[config.mk]
export PLATFORM = ihp-sg13g2
export DESIGN_NAME = channel_flow_arbiter_flat
export DESIGN_NICKNAME = d
export VERILOG_FILES = /design/src/rtl/channel_flow_arbiter_if.sv /design/src/rtl/channel_flow_arbiter.sv /design/src/flat_wrapper.sv
export SDC_FILE = /design/constraint.sdc
export NUM_CORES = 1
export LEC_CHECK = 0
export ABC_CLOCK_PERIOD_IN_PS = 2700
export BUFFER_PORTS_ARGS = -buffer_cell sg13g2_buf_2
export CORE_UTILIZATION = 45
export CTS_CLUSTER_DIAMETER = 30
export DETAILED_ROUTE_END_ITERATION = 12
export GPL_ROUTABILITY_DRIVEN = 0
export GPL_TIMING_DRIVEN = 0
export PLACE_DENSITY = 0.76
export SYNTH_ARGS = -nofsm -noshare
export SYNTH_HDL_FRONTEND = slang
export SYNTH_SLANG_ARGS = --single-unit
[constraint.sdc]
create_clock -name clk -period 2.7 [get_ports clk]
set_clock_uncertainty 0.1 [all_clocks]
set_input_delay 0.405 -clock clk [delete_from_list [all_inputs] [get_ports clk]]
set_output_delay 0.405 -clock clk [all_outputs]
set_load 0.005 [all_outputs]
[src/rtl/channel_flow_arbiter_if.sv]
// Handshake and valve-drive bundle between the inlet requesters and the channel arbiter.
interface channel_flow_arbiter_if #(
  parameter int N_REQ  = 4,
  parameter int DOSE_W = 16
);
  localparam int ID_W = $clog2(N_REQ);

  logic [N_REQ-1:0]        req;
  logic [N_REQ*DOSE_W-1:0] dose_len;
  logic                    abort;
  logic [N_REQ-1:0]        gnt;
  logic [N_REQ-1:0]        valve_open;
  logic                    flush_valve;
  logic                    busy;
  logic                    done;
  logic [ID_W-1:0]         done_id;
  logic                    aborted;
  logic                    err;

  // Requester side: drives requests and dose lengths, observes grants and completion.
  modport master (
    output req, dose_len, abort,
    input  gnt, valve_open, flush_valve, busy, done, done_id, aborted, err
  );

  // Arbiter side.
  modport slave (
    input  req, dose_len, abort,
    output gnt, valve_open, flush_valve, busy, done, done_id, aborted, err
  );
endinterface

[src/rtl/channel_flow_arbiter.sv]
// Round-robin sequencer sharing one microfluidic channel among N_REQ inlets.
// Each dose runs: settle (all valves closed) -> inlet valve open -> flush.
module channel_flow_arbiter #(
  parameter int N_REQ         = 4,
  parameter int DOSE_W        = 16,
  parameter int SETTLE_CYCLES = 8,
  parameter int FLUSH_CYCLES  = 32
) (
  input  logic                   clk,
  input  logic                   rst_n,
  channel_flow_arbiter_if.slave  bus
);
  localparam int ID_W  = $clog2(N_REQ);
  localparam int S_W   = $clog2(SETTLE_CYCLES + 1);
  localparam int F_W   = $clog2(FLUSH_CYCLES + 1);
  localparam int SF_W  = (S_W > F_W) ? S_W : F_W;
  localparam int CNT_W = (DOSE_W > SF_W) ? DOSE_W : SF_W;

  typedef enum logic [1:0] {ST_IDLE, ST_SETTLE, ST_DOSE, ST_FLUSH} state_t;

  state_t             r_state, w_state_next;
  logic [ID_W-1:0]    r_ptr, w_ptr_next;
  logic [ID_W-1:0]    r_id, w_id_next;
  logic [DOSE_W-1:0]  r_dose, w_dose_next;
  logic [CNT_W-1:0]   r_cnt, w_cnt_next;
  logic               r_cut, w_cut_next;
  logic               w_done_next, w_aborted_next, w_err_next;
  logic [ID_W-1:0]    w_done_id_next;

  logic [N_REQ-1:0]   r_gnt, r_valve;
  logic               r_flush, r_busy, r_done, r_aborted, r_err;
  logic [ID_W-1:0]    r_done_id;

  logic [DOSE_W-1:0]  w_dose_arr [N_REQ];
  logic               w_win_found;
  logic [ID_W-1:0]    w_win_id;
  logic [ID_W:0]      w_sum;
  logic [ID_W-1:0]    w_win_inc, w_id_inc;
  logic               w_stop;
  logic [CNT_W-1:0]   w_dose_last;

  // Unpack the flat dose bus into one slice per inlet.
  for (genvar gi = 0; gi < N_REQ; gi++) begin : g_dose
    assign w_dose_arr[gi] = bus.dose_len[gi*DOSE_W +: DOSE_W];
  end

  // Round-robin pick: first request at or above the pointer, wrapping.
  always_comb begin
    w_win_found = 1'b0;
    w_win_id    = '0;
    w_sum       = '0;
    for (int k = 0; k < N_REQ; k++) begin
      w_sum = {1'b0, r_ptr} + (ID_W+1)'(k);
      if (w_sum >= (ID_W+1)'(N_REQ)) w_sum = w_sum - (ID_W+1)'(N_REQ);
      if (!w_win_found && bus.req[w_sum[ID_W-1:0]]) begin
        w_win_found = 1'b1;
        w_win_id    = w_sum[ID_W-1:0];
      end
    end
  end

  assign w_win_inc   = (w_win_id == ID_W'(N_REQ-1)) ? '0 : w_win_id + 1'b1;
  assign w_id_inc    = (r_id == ID_W'(N_REQ-1)) ? '0 : r_id + 1'b1;
  assign w_stop      = bus.abort | ~bus.req[r_id];
  assign w_dose_last = CNT_W'(r_dose) - CNT_W'(1);

  // Next-state, counter and completion-report logic.
  always_comb begin
    w_state_next   = r_state;
    w_ptr_next     = r_ptr;
    w_id_next      = r_id;
    w_dose_next    = r_dose;
    w_cnt_next     = r_cnt + 1'b1;
    w_cut_next     = r_cut;
    w_done_next    = 1'b0;
    w_done_id_next = r_done_id;
    w_aborted_next = 1'b0;
    w_err_next     = 1'b0;
    case (r_state)
      ST_IDLE: begin
        w_cnt_next = '0;
        w_cut_next = 1'b0;
        if (w_win_found) begin
          w_id_next   = w_win_id;
          w_dose_next = w_dose_arr[w_win_id];
          if (w_dose_arr[w_win_id] == '0) begin
            // Nothing to move: report an error and let the next inlet in.
            w_done_next    = 1'b1;
            w_err_next     = 1'b1;
            w_done_id_next = w_win_id;
            w_ptr_next     = w_win_inc;
          end else begin
            w_state_next = ST_SETTLE;
          end
        end
      end
      ST_SETTLE: begin
        if (w_stop) begin
          // No fluid admitted yet, so no flush is needed.
          w_state_next   = ST_IDLE;
          w_cnt_next     = '0;
          w_done_next    = 1'b1;
          w_aborted_next = 1'b1;
          w_done_id_next = r_id;
          w_ptr_next     = w_id_inc;
        end else if (r_cnt == CNT_W'(SETTLE_CYCLES-1)) begin
          w_state_next = ST_DOSE;
          w_cnt_next   = '0;
        end
      end
      ST_DOSE: begin
        if (w_stop) begin
          w_state_next = ST_FLUSH;
          w_cnt_next   = '0;
          w_cut_next   = 1'b1;
        end else if (r_cnt == w_dose_last) begin
          w_state_next = ST_FLUSH;
          w_cnt_next   = '0;
        end
      end
      ST_FLUSH: begin
        if (r_cnt == CNT_W'(FLUSH_CYCLES-1)) begin
          w_state_next   = ST_IDLE;
          w_cnt_next     = '0;
          w_done_next    = 1'b1;
          w_aborted_next = r_cut;
          w_done_id_next = r_id;
          w_ptr_next     = w_id_inc;
        end
      end
      default: w_state_next = ST_IDLE;
    endcase
  end

  // State, counters and registered outputs decoded from the next state.
  always_ff @(posedge clk) begin
    if (!rst_n) begin
      r_state   <= ST_IDLE;
      r_ptr     <= '0;
      r_id      <= '0;
      r_dose    <= '0;
      r_cnt     <= '0;
      r_cut     <= 1'b0;
      r_gnt     <= '0;
      r_valve   <= '0;
      r_flush   <= 1'b0;
      r_busy    <= 1'b0;
      r_done    <= 1'b0;
      r_done_id <= '0;
      r_aborted <= 1'b0;
      r_err     <= 1'b0;
    end else begin
      r_state   <= w_state_next;
      r_ptr     <= w_ptr_next;
      r_id      <= w_id_next;
      r_dose    <= w_dose_next;
      r_cnt     <= w_cnt_next;
      r_cut     <= w_cut_next;
      r_gnt     <= (w_state_next != ST_IDLE) ? (N_REQ'(1) << w_id_next) : '0;
      r_valve   <= (w_state_next == ST_DOSE) ? (N_REQ'(1) << w_id_next) : '0;
      r_flush   <= (w_state_next == ST_FLUSH);
      r_busy    <= (w_state_next != ST_IDLE);
      r_done    <= w_done_next;
      r_done_id <= w_done_id_next;
      r_aborted <= w_aborted_next;
      r_err     <= w_err_next;
    end
  end

  assign bus.gnt         = r_gnt;
  assign bus.valve_open  = r_valve;
  assign bus.flush_valve = r_flush;
  assign bus.busy        = r_busy;
  assign bus.done        = r_done;
  assign bus.done_id     = r_done_id;
  assign bus.aborted     = r_aborted;
  assign bus.err         = r_err;
endmodule
[src/flat_wrapper.sv]
// flat-port wrapper written by rule: the top's interface ports become plain ports
module channel_flow_arbiter_flat 
#(
  parameter int N_REQ         = 4,
  parameter int DOSE_W        = 16,
  parameter int SETTLE_CYCLES = 8,
  parameter int FLUSH_CYCLES  = 32
)
  (clk, rst_n, bus_req, bus_dose_len, bus_abort, bus_gnt, bus_valve_open, bus_flush_valve, bus_busy, bus_done, bus_done_id, bus_aborted, bus_err);
  channel_flow_arbiter_if #(.N_REQ(N_REQ), .DOSE_W(DOSE_W)) bus_i ();
  input  logic clk;
  input  logic rst_n;
  input wire logic [$bits(bus_i.req)-1:0] bus_req;
  input wire logic [$bits(bus_i.dose_len)-1:0] bus_dose_len;
  input wire logic [$bits(bus_i.abort)-1:0] bus_abort;
  output wire logic [$bits(bus_i.gnt)-1:0] bus_gnt;
  output wire logic [$bits(bus_i.valve_open)-1:0] bus_valve_open;
  output wire logic [$bits(bus_i.flush_valve)-1:0] bus_flush_valve;
  output wire logic [$bits(bus_i.busy)-1:0] bus_busy;
  output wire logic [$bits(bus_i.done)-1:0] bus_done;
  output wire logic [$bits(bus_i.done_id)-1:0] bus_done_id;
  output wire logic [$bits(bus_i.aborted)-1:0] bus_aborted;
  output wire logic [$bits(bus_i.err)-1:0] bus_err;
  assign bus_i.req = bus_req;
  assign bus_i.dose_len = bus_dose_len;
  assign bus_i.abort = bus_abort;
  assign bus_gnt = bus_i.gnt;
  assign bus_valve_open = bus_i.valve_open;
  assign bus_flush_valve = bus_i.flush_valve;
  assign bus_busy = bus_i.busy;
  assign bus_done = bus_i.done;
  assign bus_done_id = bus_i.done_id;
  assign bus_aborted = bus_i.aborted;
  assign bus_err = bus_i.err;
  channel_flow_arbiter #(.N_REQ(N_REQ), .DOSE_W(DOSE_W), .SETTLE_CYCLES(SETTLE_CYCLES), .FLUSH_CYCLES(FLUSH_CYCLES)) u_core (.clk(clk), .rst_n(rst_n), .bus(bus_i));
endmodule
==> results by group, run 1 <==
Logic synthesis
  – Post-synth cell types: 37
  – Seq/Total Area, Yosys: 0.392
  – Commonest cells in the netlist: 54 x dfrbpq_1, 46 x nand2_1, 35 x a21oi_1
  – Post-synthesis cell count: 406
  – Synth top area share: 0.392
  – Cell Area, Synth: 6750 sq um
  – Cell with the most instances after synthesis: dfrbpq_1
  – Mean Syn Cell Area: 16.6 sq um
  – Dominant cells by area after synthesis: dfrbpq_1 39%, mux4_1 9.6%, nand2_1 4.9%
  – Top FF cell, synth: dfrbpq_1
  – Synth warnings: 1
  – Cell taking the most area after synthesis: dfrbpq_1
  – Synth Register Bits: 54

STA
  – Pins over their fanout limit: 0
  – Final Critical Period: 2.49 ns
  – Final setup violation count: 0
  – Max_slew headroom: 0.886
  – Worst-Margin Slew: 0.285 ns
  – Hold slack final: 0.200 ns
  – Fmax: 402 MHz
  – Pins Over Slew Limit: 0
  – RSZ-0062 raised after global routing: false
  – Period utilisation layout: 0.921
  – Hold Fails Final Rpt: 0

Floorplanning
  – Die X: 157 microns
  – Core Box Area: 14,700 sq um
  – Tap Count: 0
  – Initial Util: 0.458
  – Die height: 157 microns
  – I/O pins: 86
  – Die ar.: 24,800 sq um
  – Rows: 32

Clock network
  – CTS root buf: buf_4
  – Postcts setup bufs: 0
  – Clock tree buffer depth: 2
  – Total CTS buffers: 9
  – CTS tree: built
  – Clock-pin slew on the worst setup and hold paths: 0.06 ns
  – H-tree levels: 3
  – Clk sinks: 54
  – Worst skew pair latency: 0.24 ns

Power
  – P per Cell Area: 241 nW/um^2
  – Leakage: 0.445 uW
  – Max VDD drop: 1980 uV

Worst setup path
  – Startpoint types: register
  – Arrival time of the worst setup path: 2.49 ns
  – Worst path required time: 2.70 ns
  – Crit-path max FO: 8
  – Worst setup EP type: register
  – WS Path Type: reg2reg

Route
  – Vias/cell: 5.86
  – DRT Pass-1 Iters: 4
  – Detailed Route WL: 13,700 microns
  – Initial DRC Count: 249
  – Via Count: 3,351
  – Final ANT Viol Nets: 0
  – WL/cell: 23.9 microns
  – DRC: 0

GRT
  – Antenna violations before repair: 0
  – Vias in the first global route: 3,437
  – Grt total ovfl: 0
  – Largest net degree at the start of global routing: 9
  – First-pass GRT wire length: 22,000 microns
  – GRT Total Usage: 0.0772

Layout
  – Fillers: 859
  – Register area: 2650 sq um
  – ANT cells: 0
  – Layout Nets: 643
  – Final std cells w/o fill: 572
  – Share of cells above drive strength 1: 0.243
  – Area growth syn-to-layout: 21.2%
  – Area occupied by multi-input gates: 3550 sq um

Hold path
  – Worst hold path class: reg2reg

Place
  – Placed cell count: 561
  – IO Port Bufs: 84
  – DP Wirelength: 11,400 microns

Job
  – Max-cap violations: 0

Status
  – Status: finished clean
## where the power goes
group | switching (uW) | total (uW) | internal, uW
clock | 173 | 299 | 125
combinational | 234 | 496 | 261
sequential | 26.8 | 1170 | 1150
## routing by layer
| layer | GRT usage | vias to the layer above | routed length [microns] |
|---|---|---|---|
| Metal1 | - | 1769 | - |
| Metal2 | 0.198 | 1517 | 7650 |
| Metal3 | 0.119 | 63 | 5750 |
| Metal4 | 0 | 2 | 276 |
| Metal5 | 0 | - | 9 |
## sequential cells by signal (all words and copies together), names as in the netlist, 2 cells and up
name                   count
u_core.r_id                2
u_core.bus.gnt             4
u_core.r_cnt              16
u_core.bus.valve_open      4
u_core.r_ptr               2
u_core.r_dose             16
u_core.r_state             2
u_core.bus.done_id         2
## cell usage in the layout (no fill, tap or decap), drive strengths merged, types with 5 or more instances in the layout
master | Yosys | final
nand3 | 14 | 14
tiehi | 1 | 54
a21o | 5 | 5
nor2b | 8 | 8
xor2 | 14 | 14
buf | 38 | 149
nor2 | 33 | 33
o21ai | 15 | 15
nor3 | 16 | 16
or4 | 5 | 5
a21oi | 36 | 36
nand2b | 9 | 9
and3 | 6 | 6
inv | 17 | 19
nor4 | 18 | 18
nand4 | 14 | 14
mux4 | 17 | 17
dfrbpq | 54 | 54
mux2 | 8 | 8
nand2 | 46 | 46
xnor2 | 15 | 15
## worst max-delay path, stage by stage, from the launching register on
cell and delay, ns:
dfrbpq_1 0.19, buf_8 0.08, nand2_1 0.04, nand3_1 0.09
a21oi_1 0.08, buf_4 0.12, buf_2 0.19, buf_8 0.13
buf_4 0.16, mux4_1 0.27, nor4_1 0.18, nand2_1 0.12
buf_4 0.11, buf_1 0.14, o21ai_1 0.13, buf_2 0.14
a21oi_1 0.08
## final timing paths
path                            end  slack (ns)             from  cells after the start
setup reg to reg  u_core.bus.gnt[1]        0.21  u_core.r_ptr[1]                     16
hold reg to reg        u_core.r_cut        0.20     u_core.r_cut                      2
hold / removal         u_core.r_cut        0.20     u_core.r_cut                      2
setup / recovery  u_core.bus.gnt[1]        0.21  u_core.r_ptr[1]                     16
## stage by stage
stage / TNS (ns) / utilization / setup WS, ns / cell area (sq um) / total power, uW
CTS: 0 / 0.554 / 0.0431 / 8170 / 1970
floorplan: 0 / - / 0.771 / 7130 / 1550
global placement: 0 / 0.535 / 0.408 / 7890 / 1650
detailed placement: -3.87 / 0.544 / -0.385 / 8030 / 1680
global route: 0 / 0.555 / 0.0509 / 8180 / 2060
finish: 0 / 0.555 / 0.214 / 8180 / 1970
## what timing repair did
| item | 4_1_cts | 5_1_grt |
|---|---|---|
| resized for setup | 2 | 3 |
| hold buffers | 0 | 0 |
| endpoints found under the setup margin | 11 | 11 |
## kinds of logic after synthesis
| logic type | count (synthesis) | share of synthesized area |
|---|---|---|
| multiplexers | 25 | 0.118 |
| flip-flops | 54 | 0.392 |
| AO/OA/AOI/OAI | 62 | 0.0895 |
| AND/OR/NAND/NOR | 180 | 0.257 |
| XOR/XNOR | 29 | 0.0624 |
| other | 1 | 0.00108 |
| buffers and inverters | 55 | 0.0809 |
## area by class of cell
type,count,area share
multi-input cells,296,0.434
flip-flops and latches,54,0.323
repair buffers,102,0.111
plain buffers,38,0.0552
tie cells,54,0.0479
clock buffers,9,0.0160
inverters,17,0.0115
clock inverters,2,0.00133
Power figures use the tool's default switching activity.
==> run 2: changes to the inputs <==
- CELL_PAD_IN_SITES_DETAIL_PLACEMENT: unset -> 0
- CELL_PAD_IN_SITES_GLOBAL_PLACEMENT: unset -> 2
- CORE_UTILIZATION: 45 -> 40
- HOLD_SLACK_MARGIN: unset -> 0.05
- PLACE_DENSITY: 0.76 -> 0.95
==> results by group, run 2 (synthesized netlist as in run 1, its figures left out) <==
Layout
  – Commonest non-fill, non-tap cell in the layout: buf_2
  – Commonest cells after routing, fill and taps aside: 98 x buf_2, 54 x dfrbpq_1, 54 x tiehi, 46 x nand2_1, 35 x a21oi_1
  – Top flop regs: u_core.r_cnt (16), u_core.r_dose (16)
  – Fillers: 970
  – Utilization after layout: 0.507
  – Final Cell Area: 8200 sq um
  – Layout Nets: 643
  – Area growth syn-to-layout: 21.5%
  – Share of cells above drive strength 1: 0.247
  – ANT cells: 0

STA
  – Final Critical Period: 2.48 ns
  – Pins over their fanout limit: 0
  – Pins Over Slew Limit: 0
  – Period utilisation layout: 0.919
  – Fmax: 403 MHz
  – RSZ-0062 raised after global routing: false
  – Max_slew headroom: 0.890
  – Worst-Margin Slew: 0.277 ns
  – Hold slack final: 0.198 ns
  – Hold Fails Final Rpt: 0
  – Final setup violation count: 0
  – Final setup TNS: 0 ns

Route
  – Initial DRC Count: 147
  – DRT Pass-1 Iters: 4
  – Detailed Route WL: 13,500 microns
  – DR WL Metal3: 6250 microns
  – Final ANT Viol Nets: 0
  – DRC: 0
  – WL Metal4: 202 microns
  – WL/cell: 23.7 microns
  – Vias/cell: 5.63
  – WL Metal2: 7090 microns
  – Via Count: 3,219

GRT
  – Grt total ovfl: 0
  – GRT Total Usage: 0.0695
  – First-pass GRT wire length: 21,500 microns
  – Antenna violations before repair: 0
  – Vias in the first global route: 3,413
  – Largest net degree at the start of global routing: 9

Clock network
  – Hold-fix buffers, CTS: 0
  – Clock tree buffer depth: 2
  – Postcts setup bufs: 0
  – Clk sinks: 54
  – CTS tree: built
  – Total CTS buffers: 9
  – H-tree levels: 3
  – Clock-pin slew on the worst setup and hold paths: 0.05 ns
  – Worst skew pair latency: 0.23 ns
  – CTS root buf: buf_4

Worst setup path
  – Worst path required time: 2.68 ns
  – Startpoint types: register
  – Cell repeated most along the worst path: buf_4
  – WS Path Type: reg2reg
  – Crit-path max FO: 8
  – Arrival time of the worst setup path: 2.46 ns
  – CP max stage delay: 0.28 ns
  – Slowest library cell on the worst path: mux4_1
  – Worst setup EP type: register
  – Critical Path, Cell by Cell: buf_8 > nand2_1 > nand3_1 > a21oi_1 > buf_4 > buf_2 > buf_8 > buf_4 > mux4_1 > nor4_1 > nand2_1 > buf_4 > buf_1 > or3_1 > a221oi_1

Place
  – IO Port Bufs: 84
  – DP Wirelength: 11,400 microns
  – Placed instance area: 8030 sq um

Power
  – Sw Ratio: 0.218
  – Int Pwr: 1530 uW
  – Sequential share of power: 0.598
  – Max VDD drop: 1520 uV
  – P per Cell Area: 239 nW/um^2
  – Overall Power: 1960 uW
  – Net switching power: 429 uW
  – Leakage: 0.532 uW
  – Clk pwr share: 0.150
  – Comb power frac: 0.252

Floorplanning
  – Initial Util: 0.417
  – I/O pins: 86
  – Core Box Area: 16,200 sq um
  – Tap Count: 0
  – Die height: 165 microns
  – Die X: 165 microns
  – Die ar.: 27,200 sq um
  – Rows: 33

Job
  – Max-cap violations: 0

Hold path
  – Worst hold path class: reg2reg

Status
  – Status: finished clean
run 2: routing by layer:
| metal | part of all wire | up-vias | GRT usage |
|---|---|---|---|
| Metal1 | - | 1767 | - |
| Metal4 | 0.015 | 0 | 0 |
| Metal3 | 0.46 | 44 | 0.116 |
| Metal5 | 0 | - | 0 |
| Metal2 | 0.52 | 1408 | 0.167 |
run 2: worst paths after layout:
path / start / to / slack [ns] / cells after the start
setup / recovery: u_core.r_ptr[1] / u_core.bus.done / 0.22 / 15
hold / removal: u_core.r_cut / u_core.r_cut / 0.20 / 2
setup reg to reg: u_core.r_ptr[1] / u_core.bus.done / 0.22 / 15
hold reg to reg: u_core.r_cut / u_core.r_cut / 0.20 / 2
run 2: final cells by class:
cell class              instances  area [sq um]  area share
tie cells                      54           392      0.0478
clock buffers                   9           131      0.0159
inverters                      17          94.3      0.0115
plain buffers                  38           452      0.0551
repair buffers                102           905       0.110
clock inverters                 2          10.9     0.00133
multi-input cells             296          3570       0.435
flip-flops and latches         54          2650       0.323
run 2: stage by stage:
stage	cells	worst slack [ns]
3_3_place_gp	543	0.369
6_report	572	0.220
3_5_place_dp	561	-0.445
4_1_cts	572	0.0933
5_1_grt	572	0.0134
2_1_floorplan	459	0.771
run 2: worst max-delay path: cells and delay by family (launching register included):
family                 cells  cell delay, ns
multiplexers               1            0.28
AND/OR/NAND/NOR            5            0.55
buffers and inverters      7            0.92
AO/OA/AOI/OAI              2            0.26
flip-flops                 1            0.19
run 2: timing repair:
| item | 4_1_cts | 5_1_grt |
|---|---|---|
| cloned | 0 | 0 |
| resized for setup | 3 | 4 |
| setup endpoints to repair | 11 | 7 |
run 2: power by group through the flow:
stage	combinational, uW	sequential, uW	clock [uW]
2_1_floorplan	365	1180	0
3_3_place_gp	466	1190	0
3_5_place_dp	489	1190	0
4_1_cts	490	1170	310
5_1_grt	541	1180	334
6_report	495	1170	295
==> run 3: changes to the inputs <==
- ABC_CLOCK_PERIOD_IN_PS: 2700 -> 2200
- CORE_UTILIZATION: 40 -> 33
- GPL_TIMING_DRIVEN: 0 -> unset
- PLACE_DENSITY: 0.95 -> 0.86
- clock period: 2.7 -> 2.2 ns (I/O delays scaled with it)
==> results by group, run 3 (synthesized netlist as in run 1, its figures left out) <==
Status
  – Status: finished clean

Floorplanning
  – Die X: 178 microns
  – Die ar.: 31,700 sq um
  – Die height: 178 microns
  – Initial Util: 0.338
  – I/O pins: 86
  – Core Box Area: 19,900 sq um
  – Tap Count: 0
  – Rows: 37

Layout
  – Commonest non-fill, non-tap cell in the layout: buf_2
  – Layout Nets: 619
  – Final Cell Area: 7980 sq um
  – Final std cells w/o fill: 548
  – Fillers: 1,272
  – Top flop regs: u_core.r_cnt (16), u_core.r_dose (16)
  – Area growth syn-to-layout: 18.2%
  – Commonest cells after routing, fill and taps aside: 89 x buf_2, 54 x dfrbpq_1, 54 x tiehi, 45 x nand2_1, 35 x a21oi_1
  – Share of cells above drive strength 1: 0.228
  – Utilization after layout: 0.400
  – ANT cells: 0

Place
  – Setup Slack @ Placement: -0.0322 ns
  – IO Port Bufs: 85
  – Placed cell count: 536
  – Placed instance area: 7730 sq um
  – DP Wirelength: 11,600 microns

Worst setup path
  – Cell repeated most along the worst path: buf_1
  – CP delay by family, top: simple AND/OR/NAND/NOR gates
  – Slowest library cell on the worst path: dfrbpq_1
  – Critical Path, Cell by Cell: mux2_1 > a221oi_1 > buf_1 > buf_4 > mux4_1 > nor4_1 > nand2_2 > buf_1 > or4_1 > nand4_1
  – Startpoint types: register
  – Worst setup EP type: register
  – Critical path buffers and inverters: 3
  – Worst path required time: 2.16 ns
  – RR Endpoint: u_core.bus.done_id[1]
  – R2r setup slk: 0.14 ns
  – Reg2reg path depth: 10
  – CP max stage delay: 0.24 ns
  – WS Path Type: reg2reg
  – Crit-path max FO: 8
  – Arrival time of the worst setup path: 2.02 ns
  – Reg2reg start: u_core.r_ptr[1]

Job
  – Max-cap violations: 0

STA
  – Pins over their fanout limit: 0
  – Hold Fails Final Rpt: 0
  – Final WS setup: 0.136 ns
  – Fmax: 485 MHz
  – RSZ-0062 raised after global routing: false
  – Final setup violation count: 0
  – Pins Over Slew Limit: 0
  – Max_slew headroom: 0.887
  – Period utilisation layout: 0.938
  – Worst-Margin Slew: 0.282 ns
  – Final Critical Period: 2.06 ns

Route
  – Detailed Route WL: 13,900 microns
  – Via Count: 3,165
  – Final ANT Viol Nets: 0
  – DRT Pass-1 Iters: 4
  – WL/cell: 25.3 microns
  – DRC: 0
  – Vias/cell: 5.78
  – Initial DRC Count: 150

Power
  – Sequential share of power: 0.573
  – Max VDD drop: 5920 uV
  – Leakage: 0.779 uW
  – P per Cell Area: 320 nW/um^2
  – Comb power frac: 0.216
  – Overall Power: 2560 uW
  – Int Pwr: 2010 uW
  – Net switching power: 546 uW
  – Sw Ratio: 0.214
  – Clk pwr share: 0.212

GRT
  – Vias in the first global route: 3,366
  – Antenna violations before repair: 0
  – Grt total ovfl: 0
  – Largest net degree at the start of global routing: 9
  – First-pass GRT wire length: 21,900 microns
  – GRT Total Usage: 0.0610

Hold path
  – Worst hold path class: reg2reg
  – Hold Crit Depth: 2
  – Hold_sp: u_core.r_cut
  – Hold EP: u_core.r_cut

Clock network
  – Total CTS buffers: 9
  – Worst skew pair latency: 0.18 ns
  – Clk sinks: 54
  – Clock tree buffer depth: 2
  – CTS tree: built
  – Clock-pin slew on the worst setup and hold paths: 0.03 ns
  – H-tree levels: 3
  – CTS root buf: buf_8
## run 3: per-stage QoR
stage	setup TNS (ns)	hold slack, ns
floorplan	0	0.165
global placement	0	0.182
detailed placement	-0.159	0.190
CTS	0	0.198
global route	0	0.235
finish	0	0.193
## run 3: metal layers
layer   share of wire  wire [microns]  track usage
Metal2           0.56            7710        0.157
Metal3           0.43            6010       0.0935
Metal4          0.012             173            0
Metal5              0               0            0
## run 3: what timing repair did
action                                 in CTS  in global routing
setup endpoints to repair                   0                  7
gates resized for setup                     0                  2
setup buffers                               0                  1
endpoints found under the hold margin       0                  0
hold buffers                                0                  0
## run 3: worst max path at each step
stage / start / to / slack [ns] / cells past startpoint
6_report: u_core.r_ptr[1] / u_core.bus.done_id[1] / 0.14 / 10
2_1_floorplan: bus_req[0] / u_core.bus.done / 0.35 / 11
3_5_place_dp: bus_req[2] / u_core.bus.gnt[1] / -0.03 / 11
4_1_cts: u_core.r_ptr[1] / u_core.bus.gnt[1] / 0.06 / 10
5_1_grt: u_core.r_ptr[1] / u_core.bus.gnt[3] / 0.02 / 10
3_3_place_gp: bus_req[0] / u_core.bus.gnt[3] / 0.004 / 12
## run 3: power by group through the flow
stage / Combinational (uW) / Clock (uW) / Sequential (uW)
2_1_floorplan: 448 / 0 / 1450
3_3_place_gp: 539 / 0 / 1470
3_5_place_dp: 549 / 0 / 1480
4_1_cts: 551 / 561 / 1460
5_1_grt: 607 / 600 / 1470
6_report: 551 / 541 / 1460
## run 3: cell type report
type | instances | area (sq um) | share of cell area
Inverter | 17 | 94.3 | 0.0118
Multi-Input combinational cell | 296 | 3560 | 0.447
Sequential cell | 54 | 2650 | 0.332
Tie cell | 54 | 392 | 0.0491
Clock buffer | 9 | 212 | 0.0266
Clock inverter | 2 | 10.9 | 0.00136
Timing Repair Buffer | 116 | 1060 | 0.133
## run 3: tightest hold or removal path: cells and delay by family, from the launching register on
family / cells / cell delay [ns]
AOI/OAI and AO/OA: 1 / 0.05
DFF: 1 / 0.18
and+or+nand+nor: 1 / 0.03
